File: src/rtl/fsm_lock_pkg.sv
// Shared definitions for the locked serial adder.
//   lock_state_t : operating modes of the key-match FSM
//   LFSR_TAPS    : feedback mask for the right-shifting Fibonacci LFSR
//                  implementing x^8+x^6+x^5+x^4+1 (bit positions 0,2,3,4)
//   key_sym()    : extracts 2-bit key symbol i from a packed key (symbol 0 in bits [1:0])
package fsm_lock_pkg;

  typedef enum logic [1:0] {
    LOCKED,
    UNLOCKED,
    DEAD
  } lock_state_t;

  localparam logic [7:0] LFSR_TAPS = 8'h1D;

  // Packed keys are zero-extended to 64 bits, which allows up to 32 symbols.
  function automatic logic [1:0] key_sym(input logic [63:0] key, input int unsigned i);
    return key[2*i +: 2];
  endfunction

endpackage

File: src/rtl/lock_lfsr8.sv
// 8-bit Fibonacci LFSR providing locked-mode output noise.
//   clk       : rising-edge clock
//   rst_n     : asynchronous active-low reset, loads SEED
//   step_en   : advance the register one step on this edge
//   noise_bit : current LSB of the register
// The register shifts right; the feedback bit enters at bit 7.
import fsm_lock_pkg::*;

module lock_lfsr8 #(
  parameter logic [7:0] SEED = 8'hA5
) (
  input  logic clk,
  input  logic rst_n,
  input  logic step_en,
  output logic noise_bit
);

  logic [7:0] lfsr_q;

  always_ff @(posedge clk or negedge rst_n) begin
    if (!rst_n) begin
      lfsr_q <= SEED;
    end else if (step_en) begin
      lfsr_q <= {^(lfsr_q & LFSR_TAPS), lfsr_q[7:1]};
    end
  end

  assign noise_bit = lfsr_q[0];

endmodule

File: src/rtl/fsm_unlock_serial_adder.sv
// Locked 2-bit serial adder with word overflow detection.
// After reset the block is LOCKED and emits LFSR noise on outp. Presenting the
// KEY_LEN symbols of KEY on {line2,line1}, symbol 0 first, unlocks it; from then
// on it adds line1 and line2 as unsigned words, LSB first, WORD_W bits per word,
// and pulses overflw with the carry-out of each word's last bit.
//   clock   : rising-edge clock
//   reset   : asynchronous active-low reset
//   line1   : operand A bit / key symbol bit 0
//   line2   : operand B bit / key symbol bit 1
//   outp    : registered sum bit (unlocked) or noise (locked/dead)
//   overflw : registered word carry-out pulse; 0 unless unlocked
// Build option FSM_LOCKOUT_EN: MAX_FAILS mismatches after a partial key match
// send the block to DEAD, which only reset leaves.
import fsm_lock_pkg::*;

module fsm_unlock_serial_adder #(
  parameter int unsigned          KEY_LEN   = 8,
  parameter logic [2*KEY_LEN-1:0] KEY       = 16'h9C6B,
  parameter int unsigned          WORD_W    = 8,
  parameter logic [7:0]           LFSR_SEED = 8'hA5,
  parameter int unsigned          MAX_FAILS = 3
) (
  input  logic clock,
  input  logic reset,
  input  logic line1,
  input  logic line2,
  output logic outp,
  output logic overflw
);

  localparam int unsigned KIW      = (KEY_LEN > 2) ? $clog2(KEY_LEN) : 1;
  localparam int unsigned BCW      = (WORD_W > 2) ? $clog2(WORD_W) : 1;
  localparam logic [63:0] KEY64    = 64'(KEY);
  localparam logic [1:0]  KEY_SYM0 = key_sym(KEY64, 0);
  localparam logic [KIW-1:0] KEY_LAST = KIW'(KEY_LEN - 1);
  localparam logic [BCW-1:0] BIT_LAST = BCW'(WORD_W - 1);

  // The fail counter is two bits wide, so a threshold outside 1..3 is unusable.
  if (MAX_FAILS < 1 || MAX_FAILS > 3) begin : g_max_fails_out_of_range
  end

  lock_state_t    state_q, state_d;
  logic [KIW-1:0] key_idx_q, key_idx_d;
  logic [BCW-1:0] bit_cnt_q, bit_cnt_d;
  logic           carry_q, carry_d;
  logic           outp_d, overflw_d;
  logic [1:0]     sym;
  logic [1:0]     sum;
  logic           noise_bit;
  logic           lfsr_step;
`ifdef FSM_LOCKOUT_EN
  logic [1:0]     fail_q, fail_d;
`endif

  assign sym = {line2, line1};
  assign sum = {1'b0, line1} + {1'b0, line2} + {1'b0, carry_q};

  // The LFSR advances on every edge outside UNLOCKED, including the edge
  // that accepts the final key symbol.
  assign lfsr_step = (state_q != UNLOCKED);

  lock_lfsr8 #(
    .SEED(LFSR_SEED)
  ) u_lfsr (
    .clk      (clock),
    .rst_n    (reset),
    .step_en  (lfsr_step),
    .noise_bit(noise_bit)
  );

  always_ff @(posedge clock or negedge reset) begin
    if (!reset) begin
      state_q   <= LOCKED;
      key_idx_q <= '0;
      bit_cnt_q <= '0;
      carry_q   <= 1'b0;
      outp      <= 1'b0;
      overflw   <= 1'b0;
`ifdef FSM_LOCKOUT_EN
      fail_q    <= '0;
`endif
    end else begin
      state_q   <= state_d;
      key_idx_q <= key_idx_d;
      bit_cnt_q <= bit_cnt_d;
      carry_q   <= carry_d;
      outp      <= outp_d;
      overflw   <= overflw_d;
`ifdef FSM_LOCKOUT_EN
      fail_q    <= fail_d;
`endif
    end
  end

  always_comb begin
    state_d   = state_q;
    key_idx_d = key_idx_q;
    bit_cnt_d = bit_cnt_q;
    carry_d   = carry_q;
    outp_d    = noise_bit;
    overflw_d = 1'b0;
`ifdef FSM_LOCKOUT_EN
    fail_d    = fail_q;
`endif

    unique case (state_q)
      LOCKED: begin
        if (sym == key_sym(KEY64, 32'(key_idx_q))) begin
          if (key_idx_q == KEY_LAST) begin
            state_d   = UNLOCKED;
            key_idx_d = '0;
            carry_d   = 1'b0;
            bit_cnt_d = '0;
`ifdef FSM_LOCKOUT_EN
            fail_d    = '0;
`endif
          end else begin
            key_idx_d = key_idx_q + 1'b1;
          end
        end else begin
          // Only a restart on symbol 0 is recognised; longer prefix overlaps are not.
          key_idx_d = (sym == KEY_SYM0) ? KIW'(1) : '0;
`ifdef FSM_LOCKOUT_EN
          if (key_idx_q != '0) begin
            fail_d = fail_q + 1'b1;
            if (fail_q == 2'(MAX_FAILS - 1)) begin
              state_d = DEAD;
            end
          end
`endif
        end
      end

      UNLOCKED: begin
        outp_d = sum[0];
        if (bit_cnt_q == BIT_LAST) begin
          overflw_d = sum[1];
          carry_d   = 1'b0;
          bit_cnt_d = '0;
        end else begin
          carry_d   = sum[1];
          bit_cnt_d = bit_cnt_q + 1'b1;
        end
      end

      DEAD: begin
      end

      default: begin
        state_d = LOCKED;
      end
    endcase
  end

endmodule
File: config.mk
export PLATFORM = asap7
export DESIGN_NAME = fsm_unlock_serial_adder
export DESIGN_NICKNAME = d
export VERILOG_FILES = /design/src/rtl/fsm_lock_pkg.sv /design/src/rtl/lock_lfsr8.sv /design/src/rtl/fsm_unlock_serial_adder.sv
export SDC_FILE = /design/constraint.sdc
export NUM_CORES = 1
export LEC_CHECK = 0
export ABC_AREA = 0
export ABC_CLOCK_PERIOD_IN_PS = 440
export BUFFER_PORTS_ARGS = -buffer_cell BUFx2_ASAP7_75t_R
export CORE_MARGIN = 1
export CORE_UTILIZATION = 55
export CORNER = TC
export DETAILED_ROUTE_END_ITERATION = 12
export PLACE_DENSITY_LB_ADDON = 0.3
export SETUP_SLACK_MARGIN = 40.0
export SYNTH_ARGS = -nofsm -noshare
export SYNTH_HDL_FRONTEND = slang
export SYNTH_SLANG_ARGS = --single-unit
File: constraint.sdc
# times in ps, capacitances in fF
create_clock -name clock -period 440 [get_ports clock]
set_clock_uncertainty 10 [all_clocks]
set_input_delay 88 -clock clock [delete_from_list [all_inputs] [get_ports clock]]
set_output_delay 88 -clock clock [all_outputs]
set_load 2 [all_outputs]
==> results of run 1 <==
[metrics by stage]
stage / power, µW / hold WS (ps)
after detailed placement: 37.1 / 55.1
after CTS: 66.2 / 36.5
after global routing: 68.3 / 35.3
final: 65.6 / 36.0
after floorplan: 35.1 / 51.3
after global placement: 37.0 / 54.6
[worst max-delay path by stage]
stage                                 from                        to  slack (ps)  cells after the start
floorplan                            line1  bit_cnt_q[2]$_DFFE_PN0P_         200                      5
global placement                     line1  bit_cnt_q[2]$_DFFE_PN0P_         179                      5
detailed placement  state_q[0]$_DFFE_PN0P_  key_idx_q[2]$_DFFE_PN0N_         177                      4
CTS                 state_q[0]$_DFFE_PN0P_  bit_cnt_q[1]$_DFFE_PN0P_         173                      4
global route        state_q[0]$_DFFE_PN0P_  key_idx_q[2]$_DFFE_PN0N_         162                      4
finish              state_q[0]$_DFFE_PN0P_  key_idx_q[2]$_DFFE_PN0N_         171                      4
[power breakdown]
| group | switching [µW] | total, µW | internal (µW) |
|---|---|---|---|
| Combinational | 4.27 | 6.45 | 2.18 |
| Clock | 14.9 | 29.6 | 14.6 |
| Sequential | 0.108 | 29.6 | 29.5 |
[layout make-up]
cell class,instances,area share [%]
clock buffer,4,2.39
inverter,18,4.79
multi-input combinational,58,37.4
sequential,18,41.5
tap,36,6.38
tie,18,4.79
timing repair buffer,6,2.75
[registers in the layout (all words and copies together) (netlist names)]
name and flops:
u_lfsr.lfsr_q 8, bit_cnt_q 3, state_q 1, carry_q 1, key_idx_q 3, overflw 1, outp 1
[layer usage]
metal	vias to the layer above	GRT usage [%]	routed length, µm
M7	-	0	0
M6	0	0	0
M5	0	1.54	4
M4	12	1.34	14
M3	40	11.3	104
M2	486	13.0	74
M1	352	-	-
[Yosys cell counts, types with 2 or more instances]
| master | number | area share, % |
|---|---|---|
| XOR2x2 | 3 | 3.4 |
| AND5x1 | 2 | 1.6 |
| NAND2x1 | 7 | 4.3 |
| DFFASRHQNx1 | 18 | 48 |
| OA21x2 | 10 | 7.2 |
| BUFx2 | 2 | 1.0 |
| AOI21x1 | 2 | 1.6 |
| OR3x1 | 6 | 3.7 |
| AO21x1 | 4 | 2.5 |
| AND2x2 | 4 | 2.5 |
| XNOR2x2 | 2 | 2.3 |
| INVx1 | 18 | 5.5 |
| OA211x2 | 2 | 1.6 |
| AND3x1 | 6 | 3.7 |
[cells by family (layout without fill, tap and decap cells)]
| logic type | count (synthesis) | after routing | synth area share, % |
|---|---|---|---|
| AND/OR/NAND/NOR | 30 | 30 | 19.7 |
| AO/OA/AOI/OAI | 22 | 22 | 16.5 |
| buffers and inverters | 22 | 28 | 8.22 |
| flip-flops | 18 | 18 | 48.1 |
| XOR/XNOR | 5 | 5 | 5.65 |
| adder cells (fa/ha/maj) | 1 | 1 | 1.44 |
| other | 1 | 18 | 0.308 |
[worst reg2reg max path, delay by kind of cell, from the launching register on]
family                 cells  stage delay [ps]
DFF                        1              124
buffers and inverters      2               68
and+or+nand+nor            1               46
AOI/OAI and AO/OA          1               19
==> metrics.txt, run 1 <==
CP delay by family, top flip-flops; fmax roughly 3700 MHz; Worst Setup Start Kind register; part of the cycle the worst path needs 61.0%; worst slack, placed 177 ps; Final setup violation count 0; GPL Wtd Cong 0.471; Power Dens Cells ~4000 nW/µm²; worst slew pin tran 145 ps; routed vias/inst 5.63; CTS Buffer Depth 2; initial core utilization roughly three fifths; post-synth cell types 27; postcts setup bufs 0; Final Instance Count excl. Fillers 158; worst reg2reg path depth 4; first-pass GRT wire length 369 µm; R2R Setup Slk 171 ps; setup_tns 0 ps; vias in the first global route 865; final hold viol count 0; Synth Area per Inst 0.143 µm²; GRT overflow 0; top fanout value on the critical path 18; clk root buf BUFx2; iteration-0 DRC count of the detailed router 100; # DRC 0; # diodes 0; CTS resizes 0; final worst slack ~170 ps; relative slew slack 54.7%; most frequent cells in the layout INVx1, DFFASRHQNx1, TIEHIx1; Peak VDD IR 2000 µV; per-cell routed wire length 1.25 µm; H-tree lvl count 1; post-route ant nets 0; Critical Path, Cell by Cell INVx1, BUFx3, OR4x1, OA21x2; Crit-path slowest cell DFFASRHQNx1; status completed; Crit path buffers/inverters 2; sequential cell area 6.82 µm²; placed insts 154; total track usage approximately 5.6%; detailed placement HPWL between 100 and 150 µm; Num CTS Buffers 3; worst r2r src state_q[0]$_DFFE_PN0P_; CTS hold repair buffers 0; fin crit period 269 ps; synthesis-to-finish area growth 15.9%; CTS Sinks 18; Die Width 7.08 µm; CP max stage delay 124 ps; critical path class register to register; hold crit path type primary input to async pin; ys flop type DFFASRHQNx1; Lkg Pwr 0.0124 µW; area of the multi-input gates 6.15 µm²; RSZ-0062 raised after global routing no; synthesized instance count 99; Final Util 67.4%; register area share after synthesis 48.1%; Die Height 7.08 µm; CTS tree built; Die Area 50.1 µm²; CTS clk-pin slew, worst paths roughly 31 ps; insertion delay to the later sink of the worst-skew pair 45 ps; Routed WL 198 µm; pins over their slew limit 0; Fill cells 134; row count 18; RR Endpoint key_idx_q[2]$_DFFE_PN0N_; fraction of layout cells with a size suffix above 1 28.7%; WP data arrival 301 ps; synthesized cell area around 14 µm²; asr flop ratio synth 100%; maximum capacitance violations 0; core area 24.4 µm²; Placed Area 16.1 µm²; Worst EP required 473 ps; Top-Level Pins 6; Synthesis Warnings 1; Worst Setup End Kind register; post-route cell area 16.4 µm²; Synth Register Bits 18; drt first pass iters 2; PortBufs 5; largest net degree at the start of global routing 19; Nets 128; via total after detailed routing 890
Power figures use the tool's default switching activity.
==> run 2: changes to the inputs <==
--- a/config.mk
+++ b/config.mk
@@ -6,7 +6,7 @@
 export NUM_CORES = 1
 export LEC_CHECK = 0
 export ABC_AREA = 0
-export ABC_CLOCK_PERIOD_IN_PS = 440
+export ABC_CLOCK_PERIOD_IN_PS = 270
 export BUFFER_PORTS_ARGS = -buffer_cell BUFx2_ASAP7_75t_R
 export CORE_MARGIN = 1
 export CORE_UTILIZATION = 55
==> constraint.sdc (replaced) <==
# times in ps, capacitances in fF
create_clock -name clock -period 270 [get_ports clock]
set_clock_uncertainty 10 [all_clocks]
set_input_delay 54 -clock clock [delete_from_list [all_inputs] [get_ports clock]]
set_output_delay 54 -clock clock [all_outputs]
set_load 2 [all_outputs]
==> run 2 against run 1 <==
  * Maximum frequency increased by 19%
  * Critical path depth stayed put
  * Combinational power increased by 63%
  * Power grew 64%
==> metrics.txt, run 2 (synthesis results as in run 1) <==
CTS hold repair buffers 0 (unchanged); CTS tree built; top fanout value on the critical path 7 (-11); largest registers u_lfsr.lfsr_q (8), bit_cnt_q (3), key_idx_q (3); status completed; Nets 132 (+3.1%); hold crit path type primary input to async pin; CTS Sinks 18 (unchanged); CTS resizes 0 (unchanged); routed vias/inst 5.70 (+1.3%); worst reg2reg path depth 4 (unchanged); pins over their slew limit 0 (unchanged); GRT overflow 0 (unchanged); Die Area 50.1 µm² (unchanged); first-pass GRT wire length 357 µm (-3.3%); CTS clk-pin slew, worst paths 32 ps (about the same); CTS Buffer Depth 2 (unchanged); RR Endpoint carry_q$_DFFE_PN0P_; maximum capacitance violations 0 (unchanged); GPL Wtd Cong 0.483 (+2.5%); Peak VDD IR 2850 µV (+42%); Fill cells 142 (+6.0%); worst slew pin tran 83.7 ps (-61.3 ps); detailed placement HPWL 152 µm (+4.0%); most frequent cells in the layout INVx1, DFFASRHQNx1, TIEHIx1; M3 Routed Length 104 µm (unchanged); final hold viol count 0 (unchanged); area of the multi-input gates 6.15 µm² (unchanged); Most flops, register u_lfsr.lfsr_q; M4 wire length 19 µm (+36%); clk root buf BUFx2; post-route ant nets 0 (unchanged); fmax 4440 MHz (+19%); total track usage 5.51% (-0.048 points); critical path class register to register; Num CTS Buffers 3 (unchanged); postcts setup bufs 0 (unchanged); vias in the first global route 847 (-2.1%); per-cell routed wire length 1.29 µm (+2.9%); sequential cell area 6.82 µm² (unchanged); relative slew slack 73.8% (+19 points); Routed WL 209 µm (+5.6%); # DRC 0 (unchanged); fraction of layout cells with a size suffix above 1 31.0% (+2.3 points); M2 WL 78 µm (+5.4%); final worst slack 44.7 ps (-127 ps); WP data arrival 257 ps (-44 ps); Lkg Pwr 0.0132 µW (+6.6%); Final setup violation count 0 (unchanged); Power Dens Cells 6410 nW/µm² (+61%); Largest register FFs 8 (unchanged); worst slack, placed 42.2 ps (-135 ps); Worst EP required 302 ps (-171 ps); worst r2r src key_idx_q[2]$_DFFE_PN0N_; # diodes 0 (unchanged); initial core utilization 58.1% (unchanged); core area 24.4 µm² (unchanged); drt first pass iters 4 (+2); RSZ-0062 raised after global routing no; setup_tns 0 ps (unchanged); Worst Setup Start Kind register; R2R Setup Slk 45 ps (-127 ps); via total after detailed routing 924 (+3.8%); Die Height 7.08 µm (unchanged); total power 108 µW (+64%); insertion delay to the later sink of the worst-skew pair 45 ps (about the same); Top-Level Pins 6 (unchanged); part of the cycle the worst path needs 83.4% (+22 points); Worst Setup End Kind register; largest net degree at the start of global routing 19 (unchanged); synthesis-to-finish area growth 18.4%; PortBufs 5 (unchanged); fin crit period 225 ps (-43.3 ps); iteration-0 DRC count of the detailed router 26 (-74%); row count 18 (unchanged); Die Width 7.08 µm (unchanged); H-tree lvl count 1 (unchanged)
run 2: cell types whose count changed in the layout (fill, tap and decap cells not counted), sizes merged:
cell,before,now
BUF,10,14
run 2: routing by layer:
metal	global-route usage, %	share of wire, %	vias up
M1	-	-	360
M2	12.9	37	506
M3	10.8	50	47
M4	1.42	9.1	11
M5	1.96	3.3	0
M6	0	0	0
M7	0	0	-
run 2: layout make-up:
cell class	count	area share [%]
Multi-Input combinational cell	58	36.6
Tie cell	18	4.69
Tap cell	36	6.25
Inverter	18	4.69
Clock buffer	4	2.34
Timing Repair Buffer	10	4.77
Sequential cell	18	40.6
run 2: power by group:
group / switching (µW) / leakage (µW) / total, µW / internal, µW
Sequential: 0.177 / 0.00274 / 48.2 / 48.0
Combinational: 6.94 / 0.0101 / 10.5 / 3.54
Clock: 25.1 / 0.000443 / 49.0 / 23.9
Total: 32.2 / 0.0132 / 108 / 75.4
run 2: how the worst max path moves through the flow:
stage | slack, ps | depth (start not counted) | startpoint | to
5_1_grt | 40 | 4 | key_idx_q[2]$_DFFE_PN0N_ | bit_cnt_q[2]$_DFFE_PN0P_
2_1_floorplan | 53 | 4 | key_idx_q[1]$_DFFE_PN0N_ | bit_cnt_q[2]$_DFFE_PN0P_
3_3_place_gp | 45 | 5 | line1 | bit_cnt_q[2]$_DFFE_PN0P_
3_5_place_dp | 42 | 5 | line1 | bit_cnt_q[2]$_DFFE_PN0P_
6_report | 45 | 4 | key_idx_q[2]$_DFFE_PN0N_ | carry_q$_DFFE_PN0P_
4_1_cts | 45 | 4 | key_idx_q[1]$_DFFE_PN0N_ | bit_cnt_q[2]$_DFFE_PN0P_
run 2: per-stage QoR:
stage | utilization, % | hold WS [ps] | instances | area (µm²)
2_1_floorplan | - | 17.3 | 116 | 14.9
3_3_place_gp | 66.8 | 54.9 | 157 | 16.3
3_5_place_dp | 66.8 | 56.5 | 157 | 16.3
4_1_cts | 68.5 | 2.24 | 161 | 16.7
5_1_grt | 68.8 | 0.567 | 162 | 16.8
6_report | 68.8 | 2.44 | 162 | 16.8
run 2: worst max-delay path: stages, from the launching register on:
cell and delay, ps:
DFFASRHQNx1 86, OR3x1 41, OR3x1 33, AND2x4 22, AO32x1 29
